## src/rtl/rv_ctl.sv

```systemverilog
// Multicycle control FSM for the RV32I datapath: decodes the latched IR and
// drives every datapath strobe, one state per cycle, with memory ready handshakes.
module rv_ctl #(
    parameter int DPWIDTH = 32
) (
    input  logic               clk,
    input  logic               rst,
    input  logic [DPWIDTH-1:0] instr,
    input  logic               zero,
    input  logic               imem_ready,
    input  logic               dmem_ready,
    output logic               pcsourse,
    output logic               pcwrite,
    output logic               pccen,
    output logic               irwrite,
    output logic               regwen,
    output logic               mdrwrite,
    output logic [1:0]         wbsel,
    output logic [1:0]         immsel,
    output logic [1:0]         asel,
    output logic [1:0]         bsel,
    output logic [3:0]         alusel,
    output logic               dmem_re,
    output logic               dmem_we,
    output logic               retire,
    output logic               illegal
);

    typedef enum logic [3:0] {
        ST_RST     = 4'd0,
        ST_FETCH   = 4'd1,
        ST_DECODE  = 4'd2,
        ST_EXEC_R  = 4'd3,
        ST_EXEC_I  = 4'd4,
        ST_WB_ALU  = 4'd5,
        ST_ADDR    = 4'd6,
        ST_MEM_RD  = 4'd7,
        ST_WB_MEM  = 4'd8,
        ST_MEM_WR  = 4'd9,
        ST_BR_CMP  = 4'd10,
        ST_BR_TGT  = 4'd11,
        ST_JMP_TGT = 4'd12,
        ST_PC_JMP  = 4'd13,
        ST_TRAP    = 4'd14
    } state_t;

    localparam logic [6:0] OPC_OP     = 7'b0110011;
    localparam logic [6:0] OPC_OP_IMM = 7'b0010011;
    localparam logic [6:0] OPC_LOAD   = 7'b0000011;
    localparam logic [6:0] OPC_STORE  = 7'b0100011;
    localparam logic [6:0] OPC_BRANCH = 7'b1100011;
    localparam logic [6:0] OPC_JAL    = 7'b1101111;
    localparam logic [6:0] OPC_JALR   = 7'b1100111;

    localparam logic [3:0] ALU_ADD  = 4'd0;
    localparam logic [3:0] ALU_SUB  = 4'd1;
    localparam logic [3:0] ALU_SLL  = 4'd2;
    localparam logic [3:0] ALU_SLT  = 4'd3;
    localparam logic [3:0] ALU_SLTU = 4'd4;
    localparam logic [3:0] ALU_XOR  = 4'd5;
    localparam logic [3:0] ALU_SRL  = 4'd6;
    localparam logic [3:0] ALU_SRA  = 4'd7;
    localparam logic [3:0] ALU_OR   = 4'd8;
    localparam logic [3:0] ALU_AND  = 4'd9;

    localparam logic [1:0] WB_MDR    = 2'd0;
    localparam logic [1:0] WB_ALUOUT = 2'd1;
    localparam logic [1:0] WB_PC     = 2'd2;
    localparam logic [1:0] IMM_J     = 2'd0;
    localparam logic [1:0] IMM_B     = 2'd1;
    localparam logic [1:0] IMM_S     = 2'd2;
    localparam logic [1:0] IMM_L     = 2'd3;
    localparam logic [1:0] A_REG     = 2'd0;
    localparam logic [1:0] A_PCC     = 2'd1;
    localparam logic [1:0] B_REG     = 2'd0;
    localparam logic [1:0] B_IMM     = 2'd1;

    state_t     state_r;
    logic [6:0] opcode_s;
    logic [2:0] funct3_s;
    logic       funct7b5_s;
    logic       is_store_s;
    logic       unused_s;

    assign opcode_s   = instr[6:0];
    assign funct3_s   = instr[14:12];
    assign funct7b5_s = instr[30];
    assign is_store_s = (opcode_s == OPC_STORE);
    assign unused_s   = ^{instr[DPWIDTH-1:31], instr[29:15], instr[11:7]};

    function automatic logic [3:0] alu_op(input logic [2:0] f3, input logic alt);
        case (f3)
            3'b000:  alu_op = alt ? ALU_SUB : ALU_ADD;
            3'b001:  alu_op = ALU_SLL;
            3'b010:  alu_op = ALU_SLT;
            3'b011:  alu_op = ALU_SLTU;
            3'b100:  alu_op = ALU_XOR;
            3'b101:  alu_op = alt ? ALU_SRA : ALU_SRL;
            3'b110:  alu_op = ALU_OR;
            3'b111:  alu_op = ALU_AND;
            default: alu_op = ALU_ADD;
        endcase
    endfunction

    function automatic logic [3:0] branch_alu(input logic [2:0] f3);
        case (f3[2:1])
            2'b00:   branch_alu = ALU_SUB;
            2'b10:   branch_alu = ALU_SLT;
            2'b11:   branch_alu = ALU_SLTU;
            default: branch_alu = ALU_SUB;
        endcase
    endfunction

    // BEQ/BGE/BGEU take on a zero compare result; BNE/BLT/BLTU on non-zero.
    function automatic logic branch_taken(input logic [2:0] f3, input logic z);
        case (f3)
            3'b000:  branch_taken = z;
            3'b001:  branch_taken = ~z;
            3'b100:  branch_taken = ~z;
            3'b101:  branch_taken = z;
            3'b110:  branch_taken = ~z;
            3'b111:  branch_taken = z;
            default: branch_taken = 1'b0;
        endcase
    endfunction

    function automatic state_t dispatch(input logic [6:0] opc, input logic [2:0] f3,
                                        input logic alt);
        case (opc)
            OPC_OP:     dispatch = ST_EXEC_R;
            OPC_OP_IMM: dispatch = (f3 == 3'b101 && alt) ? ST_TRAP : ST_EXEC_I;
            OPC_LOAD:   dispatch = (f3 == 3'b010) ? ST_ADDR : ST_TRAP;
            OPC_STORE:  dispatch = (f3 == 3'b010) ? ST_ADDR : ST_TRAP;
            OPC_BRANCH: dispatch = (f3[2:1] == 2'b01) ? ST_TRAP : ST_BR_CMP;
            OPC_JAL:    dispatch = ST_JMP_TGT;
            OPC_JALR:   dispatch = (f3 == 3'b000) ? ST_JMP_TGT : ST_TRAP;
            default:    dispatch = ST_TRAP;
        endcase
    endfunction

    // State register and transition logic; TRAP is only left through rst.
    always_ff @(posedge clk or posedge rst) begin
        if (rst) begin
            state_r <= ST_RST;
        end else begin
            case (state_r)
                ST_RST:     state_r <= ST_FETCH;
                ST_FETCH:   state_r <= imem_ready ? ST_DECODE : ST_FETCH;
                ST_DECODE:  state_r <= dispatch(opcode_s, funct3_s, funct7b5_s);
                ST_EXEC_R:  state_r <= ST_WB_ALU;
                ST_EXEC_I:  state_r <= ST_WB_ALU;
                ST_WB_ALU:  state_r <= ST_FETCH;
                ST_ADDR:    state_r <= is_store_s ? ST_MEM_WR : ST_MEM_RD;
                ST_MEM_RD:  state_r <= dmem_ready ? ST_WB_MEM : ST_MEM_RD;
                ST_WB_MEM:  state_r <= ST_FETCH;
                ST_MEM_WR:  state_r <= dmem_ready ? ST_FETCH : ST_MEM_WR;
                ST_BR_CMP:  state_r <= branch_taken(funct3_s, zero) ? ST_BR_TGT : ST_FETCH;
                ST_BR_TGT:  state_r <= ST_PC_JMP;
                ST_JMP_TGT: state_r <= ST_PC_JMP;
                ST_PC_JMP:  state_r <= ST_FETCH;
                ST_TRAP:    state_r <= ST_TRAP;
                default:    state_r <= ST_TRAP;
            endcase
        end
    end

    // Moore output decode, qualified by instr/zero/ready where a state needs them.
    always_comb begin
        pcsourse = 1'b0;
        pcwrite  = 1'b0;
        pccen    = 1'b0;
        irwrite  = 1'b0;
        regwen   = 1'b0;
        mdrwrite = 1'b0;
        wbsel    = WB_MDR;
        immsel   = IMM_J;
        asel     = A_REG;
        bsel     = B_REG;
        alusel   = ALU_ADD;
        dmem_re  = 1'b0;
        dmem_we  = 1'b0;
        retire   = 1'b0;
        illegal  = 1'b0;
        case (state_r)
            ST_FETCH: begin
                if (imem_ready) begin
                    irwrite = 1'b1;
                    pccen   = 1'b1;
                    pcwrite = 1'b1;
                end else begin
                    irwrite = 1'b0;
                end
            end
            ST_EXEC_R: begin
                alusel = alu_op(funct3_s, funct7b5_s);
            end
            ST_EXEC_I: begin
                bsel   = B_IMM;
                immsel = IMM_L;
                alusel = alu_op(funct3_s, 1'b0);
            end
            ST_WB_ALU: begin
                regwen = 1'b1;
                wbsel  = WB_ALUOUT;
                retire = 1'b1;
            end
            ST_ADDR: begin
                bsel   = B_IMM;
                immsel = is_store_s ? IMM_S : IMM_L;
            end
            // ALU inputs mirror ADDR so the data address stays stable while waiting.
            ST_MEM_RD: begin
                bsel     = B_IMM;
                immsel   = IMM_L;
                dmem_re  = 1'b1;
                mdrwrite = dmem_ready;
            end
            ST_MEM_WR: begin
                bsel    = B_IMM;
                immsel  = IMM_S;
                dmem_we = 1'b1;
                retire  = dmem_ready;
            end
            ST_WB_MEM: begin
                regwen = 1'b1;
                wbsel  = WB_MDR;
                retire = 1'b1;
            end
            ST_BR_CMP: begin
                alusel = branch_alu(funct3_s);
                retire = ~branch_taken(funct3_s, zero);
            end
            ST_BR_TGT: begin
                asel   = A_PCC;
                bsel   = B_IMM;
                immsel = IMM_B;
            end
            ST_JMP_TGT: begin
                regwen = 1'b1;
                wbsel  = WB_PC;
                bsel   = B_IMM;
                if (opcode_s == OPC_JAL) begin
                    asel   = A_PCC;
                    immsel = IMM_J;
                end else begin
                    asel   = A_REG;
                    immsel = IMM_L;
                end
            end
            ST_PC_JMP: begin
                pcwrite  = 1'b1;
                pcsourse = 1'b1;
                retire   = 1'b1;
            end
            ST_TRAP: begin
                illegal = 1'b1;
            end
            default: begin
                illegal = 1'b0;
            end
        endcase
    end

endmodule

```

## config.mk

```make
export PLATFORM = ihp-sg13g2
export DESIGN_NAME = rv_ctl
export DESIGN_NICKNAME = d
export VERILOG_FILES = /design/src/rtl/rv_ctl.sv
export SDC_FILE = /design/constraint.sdc
export NUM_CORES = 1
export LEC_CHECK = 0
export BUFFER_PORTS_ARGS = -buffer_cell sg13g2_buf_2
export CORE_AREA = 18 18 81 84
export DETAILED_ROUTE_END_ITERATION = 6
export DIE_AREA = 0 0 99 102
export PLACE_DENSITY = 0.75
export SLEW_MARGIN = 20
export SYNTH_ARGS = -nofsm -noshare
export SYNTH_HDL_FRONTEND = slang
export SYNTH_SLANG_ARGS = --single-unit
```

## constraint.sdc

```tcl
create_clock -name clk -period 0.8 [get_ports clk]
set_input_delay 0.08 -clock clk [delete_from_list [all_inputs] [get_ports clk]]
set_output_delay 0.08 -clock clk [all_outputs]
set_load 0.01 [all_outputs]
```

# Yosys cells after proc, flatten, opt, wreduce, memory -nomap -nowiden
# Memory sizes are Yosys's and may differ from the RTL's.
# Cells that the tools add are included.
[totals]
register_bits = 4
output_inout_bits = 22
memories = 1
rom_bits = 32
elab_cells = 83
[memory_table]
columns = ["memory", "words", "width", "rd", "rd_clocked_by_memory_dff", "write_ports", "line_no", "text"]
rows = [
  ["(name not given)", 8, 4, 1, 0, 0, "92", "case (f3)"],
]
[op_classes]
mux = 35
n_reduce_logical = 13
eq_ne = 31
bitwise = 2
[op_table]
columns = ["cell", "n"]
rows = [
  ["4-bit case mux with 9 select lines", 1],
  ["4-bit case mux with 8 select lines", 1],
  ["4-bit == test, second input constant", 7],
  ["4-bit two-way mux", 6],
  ["4-bit case mux with 6 select lines", 1],
  ["7-bit == test, second input constant", 3],
  ["4-bit by 3-bit == test with 1-bit output, second input constant", 4],
  ["7-bit by 6-bit == test with 1-bit output, second input constant", 2],
  ["1-bit two-way mux", 14],
  ["3-bit == test, second input constant", 4],
  ["4-bit case mux with 3 select lines", 1],
  ["3-bit OR reduction", 4],
  ["2-bit case mux with 5 select lines", 1],
  ["4-bit by 2-bit == test with 1-bit output, second input constant", 2],
  ["2-bit OR reduction", 4],
  ["7-bit by 2-bit == test with 1-bit output, second input constant", 1],
  ["7-bit by 5-bit == test with 1-bit output, second input constant", 1],
  ["3-bit by 2-bit == test with 1-bit output, second input constant", 2],
  ["2-bit two-way mux", 3],
  ["1-bit case mux with 2 select lines", 3],
  ["3-bit case mux with 2 select lines", 1],
  ["6-bit OR reduction", 1],
  ["2-bit == test, second input constant", 2],
  ["4-bit by 1-bit == test with 1-bit output, second input constant", 1],
  ["10 further kinds", 11],
]

# Depth between registers and ports, before layout
# Gate-level depths: netlist (run 1).
[depth]
depth_word = 6
depth_mapped = 6
depth_no_buf = 5

# Worst setup path after synthesis (run 1)
# Ideal clock, no wire load.
[synth_path]
kind = "register to output"
start = "register state_r[0]"
end = "output alusel[1]"
path_slack_ns = -0.071
path_buffers = 1
arrival_time_ns = 0.791
t_required_ns = 0.720
path_stages_with_launch = 7
cell_sequence = "dfrbpq_1 -> buf_8 -> or2_1 -> mux2_2 -> nor2_2 -> a22oi_1 -> o21ai_1"
[synth_between]
elab_chain_cells = 2
word_cells_on_any_way = 4
cone_classes = "eq/ne: 3; mux: 1"
[synth_lines]
columns = ["element", "line_no", "text"]
rows = [
  ["start, declared", "78", "state_t state_r;"],
  ["start signal, assigned", "148", "ST_FETCH: state_r <= imem_ready ? ST_DECODE : ST_FETCH;"],
  ["start signal, assigned", "149", "ST_DECODE: state_r <= dispatch(opcode_s, funct3_s, funct7b5_s);"],
  ["start signal, assigned", "153", "ST_ADDR: state_r <= is_store_s ? ST_MEM_WR : ST_MEM_RD;"],
  ["4-bit == test (tied with other cells)", "184", "case (state_r)"],
  ["4-bit case mux with 3 select lines *", "184", ""],
  ["end, declared", "22", "output logic [3:0] alusel,"],
]
# Mark *: on every way between the ends. The rest lies on a longest branch, timed or not.

# Final worst setup path (run 1)
# Ends and elaborated chain as after synthesis.

==> flow_summary.ini, run 1 <==
[detailed_routing]
wl_per_cell_um = 22.5
vias = 1421
drtPass1Iterations = 4
viasPerCell = 5.71
drtIter0Drc = 141
wirelength_um = 5610
route.detailed.drc = 0
ant_nets = 0

[yosys]
ys_seq_elements = 4
synthCells = 141
ys_warn_count = 1
yosys.cell_types.count = 33
synth_largest_area_cell = dfrbpq_1
synth_area_mm2 = 0.00148
synthFlopType = dfrbpq_1
avgSynthCellArea_um2 = 10.5
seq_area_frac_synth_pct = 13.2
ys_top_cells_by_area = dfrbpq_1, o21ai_1, nor2_1, nand3_1, nand2_1
synth_top_area_share_pct = 13.2

[finish]
reg.largest.list = state_r x4
area_growth_pct = 81.9
final_common_cell = buf_1
nets = 288
drive_gt1_share_pct = 39.4
fillers = 218
final_cell_mix = buf_1, buf_2, o21ai_1
largest_reg_flops = 4
antenna_cells = 0
regMostFlops = state_r

[global_route]
grtUsageTotal_pct = 7.10
grt-ovfl-total = 0
grt_max_degree = 9
grt_pass1_vias = 1322
grt_pass1_wl_um = 8290
antenna_found_initial = 0

[sta]
layout_min_cycle_time_ns = 1.11
timing.fmax_mhz = 897
tightest_slew_ns = 0.153
setup_viol = 24
slew_headroom_pct = 93.9
drv_fanout = 0
whs_ns = 0.220
finalWorstSetupSlack_ns = -0.315
skew_ns = 0.00233
rsz0062_at_grt = true
period_share_pct = 139
drv_slew = 0
finalHoldViolations = 0

[pwr]
power.density_mw_per_mm2 = 1200
seqPwrFrac_pct = 15.0
ir_worst_vdd_v = 0.00332
clkPwrFrac_pct = 3.7
finalPower_uw = 3240
switching_power_uw = 1340
internal_power_uw = 1900
p_leak_uw = 0.105
combPwrFrac_pct = 81.2
switching_share_pct = 41.3

[worst_setup_path]
worstPathRequired_ns = 0.72
r2r-end = state_r[2]
worstSetupPathType = register to output port
max_stage_delay_ns = 0.20
worstSetupEndpointType = output port
r2r_slack_ns = -0.18
critPathMaxFanout = 5
startpoint_type = register
path_cells = or2_1, mux2_2, buf_1, or4_1, o21ai_1, buf_2
r2r_cells = 7
reg2reg_from = state_r[1]
crit_path_top_delay_cell = dfrbpq_2
arrival_ns = 1.03

[cts]
cts_buffers = 3
root_buffer = buf_2
cts-htree-levels = 1
clock_sinks = 4
cts_buffer_depth = 2
cts_tree = built
clk_latency_ns = 0.13
clk_pin_slew_ns = 0.03

[status]
status = finished, violations left
violations = setup timing

[die]
coreArea_mm2 = 0.00401
tap_cells = 0
die_y_um = 102
num_rows = 17
start_util_pct = 37.0
pin_count = 59
fp.dieW_um = 99
die_area_mm2 = 0.0101

[job]
drv_cap = 0

[placed_design]
port_buffers = 35
place_ws_ns = -0.159
dp_hpwl_um = 3700
gp_congestion = 0.553

[min_path]
min_path_type = input pin to async pin
[metrics by stage]
| stage | TNS [ns] | cell area, um2 | utilization [%] | cells |
|---|---|---|---|---|
| global placement | -1.89 | 2190 | 54.6 | 226 |
| detailed placement | -2.11 | 2190 | 54.6 | 226 |
| finish | -4.55 | 2700 | 67.2 | 249 |
| CTS | -3.75 | 2520 | 62.9 | 246 |
| floorplan | -0.200 | 1490 | - | 142 |
| global route | -5.88 | 2700 | 67.2 | 249 |
[critical path, delay by kind of cell (launching register included)]
kind            cells  cell delay (ns)
simple gates        2             0.28
flops               1             0.20
buf+inv             2             0.20
mux                 1             0.19
compound gates      1             0.05
[what timing repair did]
item                                    4_1_cts  5_1_grt
hold buffers                                  0        0
setup buffers                                19        7
endpoints found under the setup margin       24       24
gates resized for setup                      37       23
pin swaps                                    21       26
[how the worst max path moves through the flow]
stage                           end       start  slack (ns)  cells past startpoint
final                     alusel[1]  state_r[0]       -0.31                      6
after global routing      alusel[1]  state_r[0]       -0.37                      6
after CTS                 alusel[0]  state_r[1]       -0.29                      6
after detailed placement  immsel[0]    instr[6]       -0.16                      7
after global placement    alusel[0]  state_r[1]       -0.15                      6
after floorplan           alusel[1]  state_r[0]       -0.07                      6
[Yosys cell counts (all sizes together) (4+ instances only)]
| cell | n |
|---|---|
| nand3 | 8 |
| nor3 | 4 |
| a22oi | 4 |
| nor4 | 4 |
| buf | 11 |
| nor2b | 6 |
| nand4 | 5 |
| nor2 | 21 |
| nand2b | 5 |
| nand2 | 9 |
| dfrbpq | 4 |
| and2 | 5 |
| inv | 11 |
| a21oi | 7 |
| o21ai | 20 |
| or2 | 4 |
[power by group through the flow]
stage	combinational [uW]	clock, uW	sequential [uW]
after floorplan	1010	0	417
after global placement	1710	0	457
after detailed placement	1740	0	456
after CTS	2200	119	476
after global routing	2820	133	493
final	2630	121	486
[metal layers]
layer	part of all wire [%]	wire length, um	up-vias	track usage [%]
Metal1	-	-	699	-
Metal2	51	2880	644	19.4
Metal3	39	2200	78	9.55
Metal4	9.5	533	0	0.564
Metal5	0	0	-	0
[kinds of logic after synthesis]
logic type,synth area share [%]
AND/OR/NAND/NOR,48.2
AO/OA/AOI/OAI,21.2
buffers and inverters,12.4
flip-flops,13.2
XOR/XNOR,1.96
multiplexers,2.57
other,0.490
[cell type report]
class | instances | area, um2 | share of cell area (%)
sequential | 4 | 203 | 7.54
tie | 2 | 14.5 | 0.538
inverter | 11 | 67.1 | 2.49
timing repair buffer | 115 | 1180 | 43.9
clock buffer | 3 | 27.2 | 1.01
multi-input combinational | 114 | 1200 | 44.5
(Power assumes the default switching activity.)
==> run 2: changes to the inputs <==
--- a/config.mk
+++ b/config.mk
@@ -5,8 +5,10 @@
 export SDC_FILE = /design/constraint.sdc
 export NUM_CORES = 1
 export LEC_CHECK = 0
+export ABC_CLOCK_PERIOD_IN_PS = 800
 export BUFFER_PORTS_ARGS = -buffer_cell sg13g2_buf_2
 export CORE_AREA = 18 18 81 84
+export CTS_BUF_LIST = sg13g2_buf_8
 export DETAILED_ROUTE_END_ITERATION = 6
 export DIE_AREA = 0 0 99 102
 export PLACE_DENSITY = 0.75
==> flow_summary.ini, run 2 (same netlist as run 1, synthesis figures left out) <==
[sta]
setup_viol = 24
rsz0062_at_grt = true
tightest_slew_ns = 0.147
layout_min_cycle_time_ns = 1.10
skew_ns = 0.0000807
drv_slew = 0
finalWorstSetupSlack_ns = -0.299
drv_fanout = 0
finalHoldViolations = 0
slew_headroom_pct = 94.1
timing.fmax_mhz = 910
period_share_pct = 137

[die]
die_area_mm2 = 0.0101
fp.dieW_um = 99
die_y_um = 102
coreArea_mm2 = 0.00401
start_util_pct = 37.0
tap_cells = 0
pin_count = 59
num_rows = 17

[pwr]
combPwrFrac_pct = 73.5
internal_power_uw = 1880
finalPower_uw = 3120
switching_power_uw = 1240
ir_worst_vdd_v = 0.0121
seqPwrFrac_pct = 15.5
power.density_mw_per_mm2 = 1210
clkPwrFrac_pct = 10.9
p_leak_uw = 0.110
switching_share_pct = 39.6

[cts]
cts_buffer_depth = 2
cts_buffers = 3
clk_pin_slew_ns = 0.02
cts_tree = built
root_buffer = buf_8
cts-htree-levels = 1
clock_sinks = 4
clk_latency_ns = 0.11
cts_hold_buf = 0

[detailed_routing]
wirelength_um = 4980
ant_nets = 0
vias = 1360
route.detailed.drc = 0
viasPerCell = 5.64
drtPass1Iterations = 4
drtIter0Drc = 137
wl_per_cell_um = 20.7

[worst_setup_path]
worstPathRequired_ns = 0.72
arrival_ns = 1.02
worstSetupEndpointType = output port
r2r_cells = 7
worstSetupPathType = register to output port
critPathMaxFanout = 5
startpoint_type = register

[min_path]
min_path_type = input pin to async pin

[placed_design]
gp_congestion = 0.553
port_buffers = 35
place_area_mm2 = 0.00219
dp_hpwl_um = 3700
place_ws_ns = -0.159

[global_route]
metal3_usage_pct = 9.36
grt_pass1_wl_um = 7620
antenna_found_initial = 0
top_usage_layer = Metal2
grt_pass1_vias = 1273
use_metal2_pct = 17.0
grt_max_degree = 9
grt-ovfl-total = 0
grtUsageTotal_pct = 6.48
metal4_usage_pct = 0.376

[finish]
final_common_cell = buf_1
largest_reg_flops = 4
reg.largest.list = state_r x4
antenna_cells = 0
nets = 280
regMostFlops = state_r
fin_util_pct = 64.2
multi_input_area_mm2 = 0.00119
design_area_mm2 = 0.00257
drive_gt1_share_pct = 37.3
fillers = 220
final_cell_mix = buf_1, buf_2, o21ai_1
seq_area_um2 = 203
area_growth_pct = 73.7

[job]
drv_cap = 0

[status]
status = finished, violations left
violations = setup timing
[run 2: cell types whose count changed in the layout (fill, tap and decap cells not counted)]
cell,before,now
buf_1,57,54
buf_16,3,1
buf_2,48,43
buf_8,9,11
inv_1,9,10
inv_4,1,0
nand2_1,8,7
nand2_2,1,2
nand2b_1,4,3
nand2b_2,1,2
nor2_1,5,10
nor2_2,16,11
nor2b_1,3,2
nor2b_2,3,4
[run 2: power groups by stage]
stage | Combinational, uW | Sequential [uW] | Clock, uW
after floorplan | 1010 | 417 | 0
after global placement | 1710 | 457 | 0
after detailed placement | 1740 | 456 | 0
after CTS | 1960 | 478 | 344
after global routing | 2480 | 488 | 354
final | 2290 | 485 | 341
[run 2: path summary, 6_finish.rpt]
check                      startpoint         end  slack [ns]
min reg2reg                state_r[2]  state_r[1]        0.55
max reg2reg                state_r[3]  state_r[3]       -0.17
min                               rst  state_r[2]        0.24
max                        state_r[1]   alusel[1]       -0.30
min in group clk            instr[30]  state_r[1]        0.33
max in group asynchronous         rst  state_r[1]        0.54
[run 2: cell type report]
| class | instances | share of cell area (%) |
|---|---|---|
| Sequential cell | 4 | 7.89 |
| Tie cell | 2 | 0.564 |
| Timing Repair Buffer | 107 | 40.0 |
| Multi-Input combinational cell | 114 | 46.4 |
| Inverter | 11 | 2.40 |
| Clock buffer | 3 | 2.75 |
[run 2: critical path: stages, from the launching register on]
cell	delay (ns)
dfrbpq_2	0.19
or2_1	0.12
mux2_2	0.19
buf_1	0.09
or4_1	0.16
o21ai_1	0.05
buf_2	0.11
[run 2: metrics by stage]
stage                     TNS (ns)  hold WS, ns  instances
after floorplan             -0.200        0.231        142
after global placement       -1.89        0.352        226
after detailed placement     -2.11        0.358        226
after CTS                    -2.77        0.240        233
after global routing         -4.88        0.259        241
final                        -3.75        0.241        241
[run 2: what timing repair did]
| action | 4_1_cts | 5_1_grt |
|---|---|---|
| gates resized for setup | 30 | 15 |
| setup buffers | 5 | 11 |
| endpoints found under the setup margin | 24 | 24 |
| gates cloned | 0 | 0 |
| pin swaps | 16 | 18 |
[run 2: metal layers]
layer	routed length (um)	vias to the layer above	share of wire, %
Metal1	-	685	-
Metal2	2640	613	53
Metal3	1990	60	40
Metal4	316	2	6.3
Metal5	28	-	0.56
==> run 3: changes to the inputs <==
--- a/config.mk
+++ b/config.mk
@@ -12,6 +12,7 @@
 export DETAILED_ROUTE_END_ITERATION = 6
 export DIE_AREA = 0 0 99 102
 export PLACE_DENSITY = 0.75
+export REMOVE_ABC_BUFFERS = 1
 export SLEW_MARGIN = 20
 export SYNTH_ARGS = -nofsm -noshare
 export SYNTH_HDL_FRONTEND = slang
==> flow_summary.ini, run 3 (same netlist as run 1, synthesis figures left out) <==
[status]
status = finished, violations left
violations = setup timing

[worst_setup_path]
worstSetupPathType = register to output port
cp-startpoint = state_r[0]
worstSetupEndpointType = output port
worstPathRequired_ns = 0.72
startpoint_type = register
critPathMaxFanout = 5
arrival_ns = 0.99
reg2reg_from = state_r[0]

[detailed_routing]
wirelength_um = 5060
viasPerCell = 5.62
wl_metal4_um = 405
metal3_wirelength_um = 1810
metal2Wirelength_um = 2840
route.detailed.drc = 0
drtIter0Drc = 187
drtPass1Iterations = 4
ant_nets = 0
vias = 1354
wl_per_cell_um = 21.0

[global_route]
grt-ovfl-total = 0
grtUsageTotal_pct = 6.42
grt_pass1_wl_um = 7420
antenna_found_initial = 0
grt_max_degree = 8
grt_pass1_vias = 1268

[placed_design]
gp_congestion = 0.506
dp_hpwl_um = 3680
port_buffers = 35
place_area_mm2 = 0.00214

[sta]
timing.fmax_mhz = 934
setup_viol = 24
skew_ns = 0.000555
finalWorstSetupSlack_ns = -0.271
period_share_pct = 134
slew_headroom_pct = 93.5
tightest_slew_ns = 0.162
finalHoldViolations = 0
layout_min_cycle_time_ns = 1.07
rsz0062_at_grt = true
drv_slew = 0
drv_fanout = 0
setup_tns_ns = -4.44
whs_ns = 0.236

[cts]
clk_pin_slew_ns = 0.02
clk_latency_ns = 0.12
cts-htree-levels = 1
cts_tree = built
cts_buffer_depth = 2
cts_hold_buf = 0
clock_sinks = 4
root_buffer = buf_8
cts_buffers = 3

[finish]
final_common_cell = buf_1
antenna_cells = 0
fillers = 237
design_area_mm2 = 0.00260
final_cell_mix = buf_1, buf_2, o21ai_1
largest_reg_flops = 4
nets = 280
regMostFlops = state_r
area_growth_pct = 75.3
reg.largest.list = state_r x4
drive_gt1_share_pct = 38.6

[die]
start_util_pct = 37.0
die_area_mm2 = 0.0101
pin_count = 59
die_y_um = 102
fp.dieW_um = 99
num_rows = 17
coreArea_mm2 = 0.00401
tap_cells = 0

[job]
drv_cap = 0

[pwr]
p_leak_uw = 0.107
finalPower_uw = 3240
power.density_mw_per_mm2 = 1250
ir_worst_vdd_v = 0.0184

[min_path]
min_path_type = input pin to async pin
run 3: area by class of cell:
cell class,count,area [um2],area share [%]
inverters,11,67.1,2.58
tie cells,2,14.5,0.559
flip-flops and latches,4,203,7.82
multi-input cells,114,1180,45.4
clock buffers,3,70.8,2.72
repair buffers,107,1060,40.9
run 3: stage by stage:
step	util (%)	instances	setup WS (ns)
after detailed placement	53.4	225	-0.157
final	64.8	241	-0.271
after floorplan	-	131	-0.165
after global routing	64.8	241	-0.339
after CTS	58.5	234	-0.250
after global placement	53.4	225	-0.123
run 3: worst paths after layout:
kind                              end  slack [ns]  cells past startpoint
min in group clk           state_r[2]        0.31                      5
max reg2reg                state_r[0]       -0.18                      7
min reg2reg                state_r[0]        0.54                      4
max                           pcwrite       -0.27                      7
max in group asynchronous  state_r[0]        0.54                      2
min                        state_r[2]        0.24                      2
run 3: power breakdown:
group,total [uW],switching (uW),internal [uW]
Clock,340,66.5,274
Sequential,473,68.6,404
Combinational,2430,1130,1290
run 3: what timing repair did:
action	CTS	global route
gates resized for setup	19	35
endpoints found under the setup margin	24	24
setup buffers	7	9
pin swaps	15	11
run 3: routing by layer:
metal	share of wire (%)	GRT usage, %	vias to the layer above
Metal1	-	-	688
Metal2	56	18.1	592
Metal3	36	8.58	74
Metal4	8.0	0	0
Metal5	0	0	-
run 3: critical path: stages (launching register included):
cell and delay, ns:
dfrbpq_2 0.21, buf_2 0.11, buf_8 0.08, buf_2 0.08
nand2b_2 0.07, buf_2 0.10, o21ai_1 0.10, buf_2 0.12
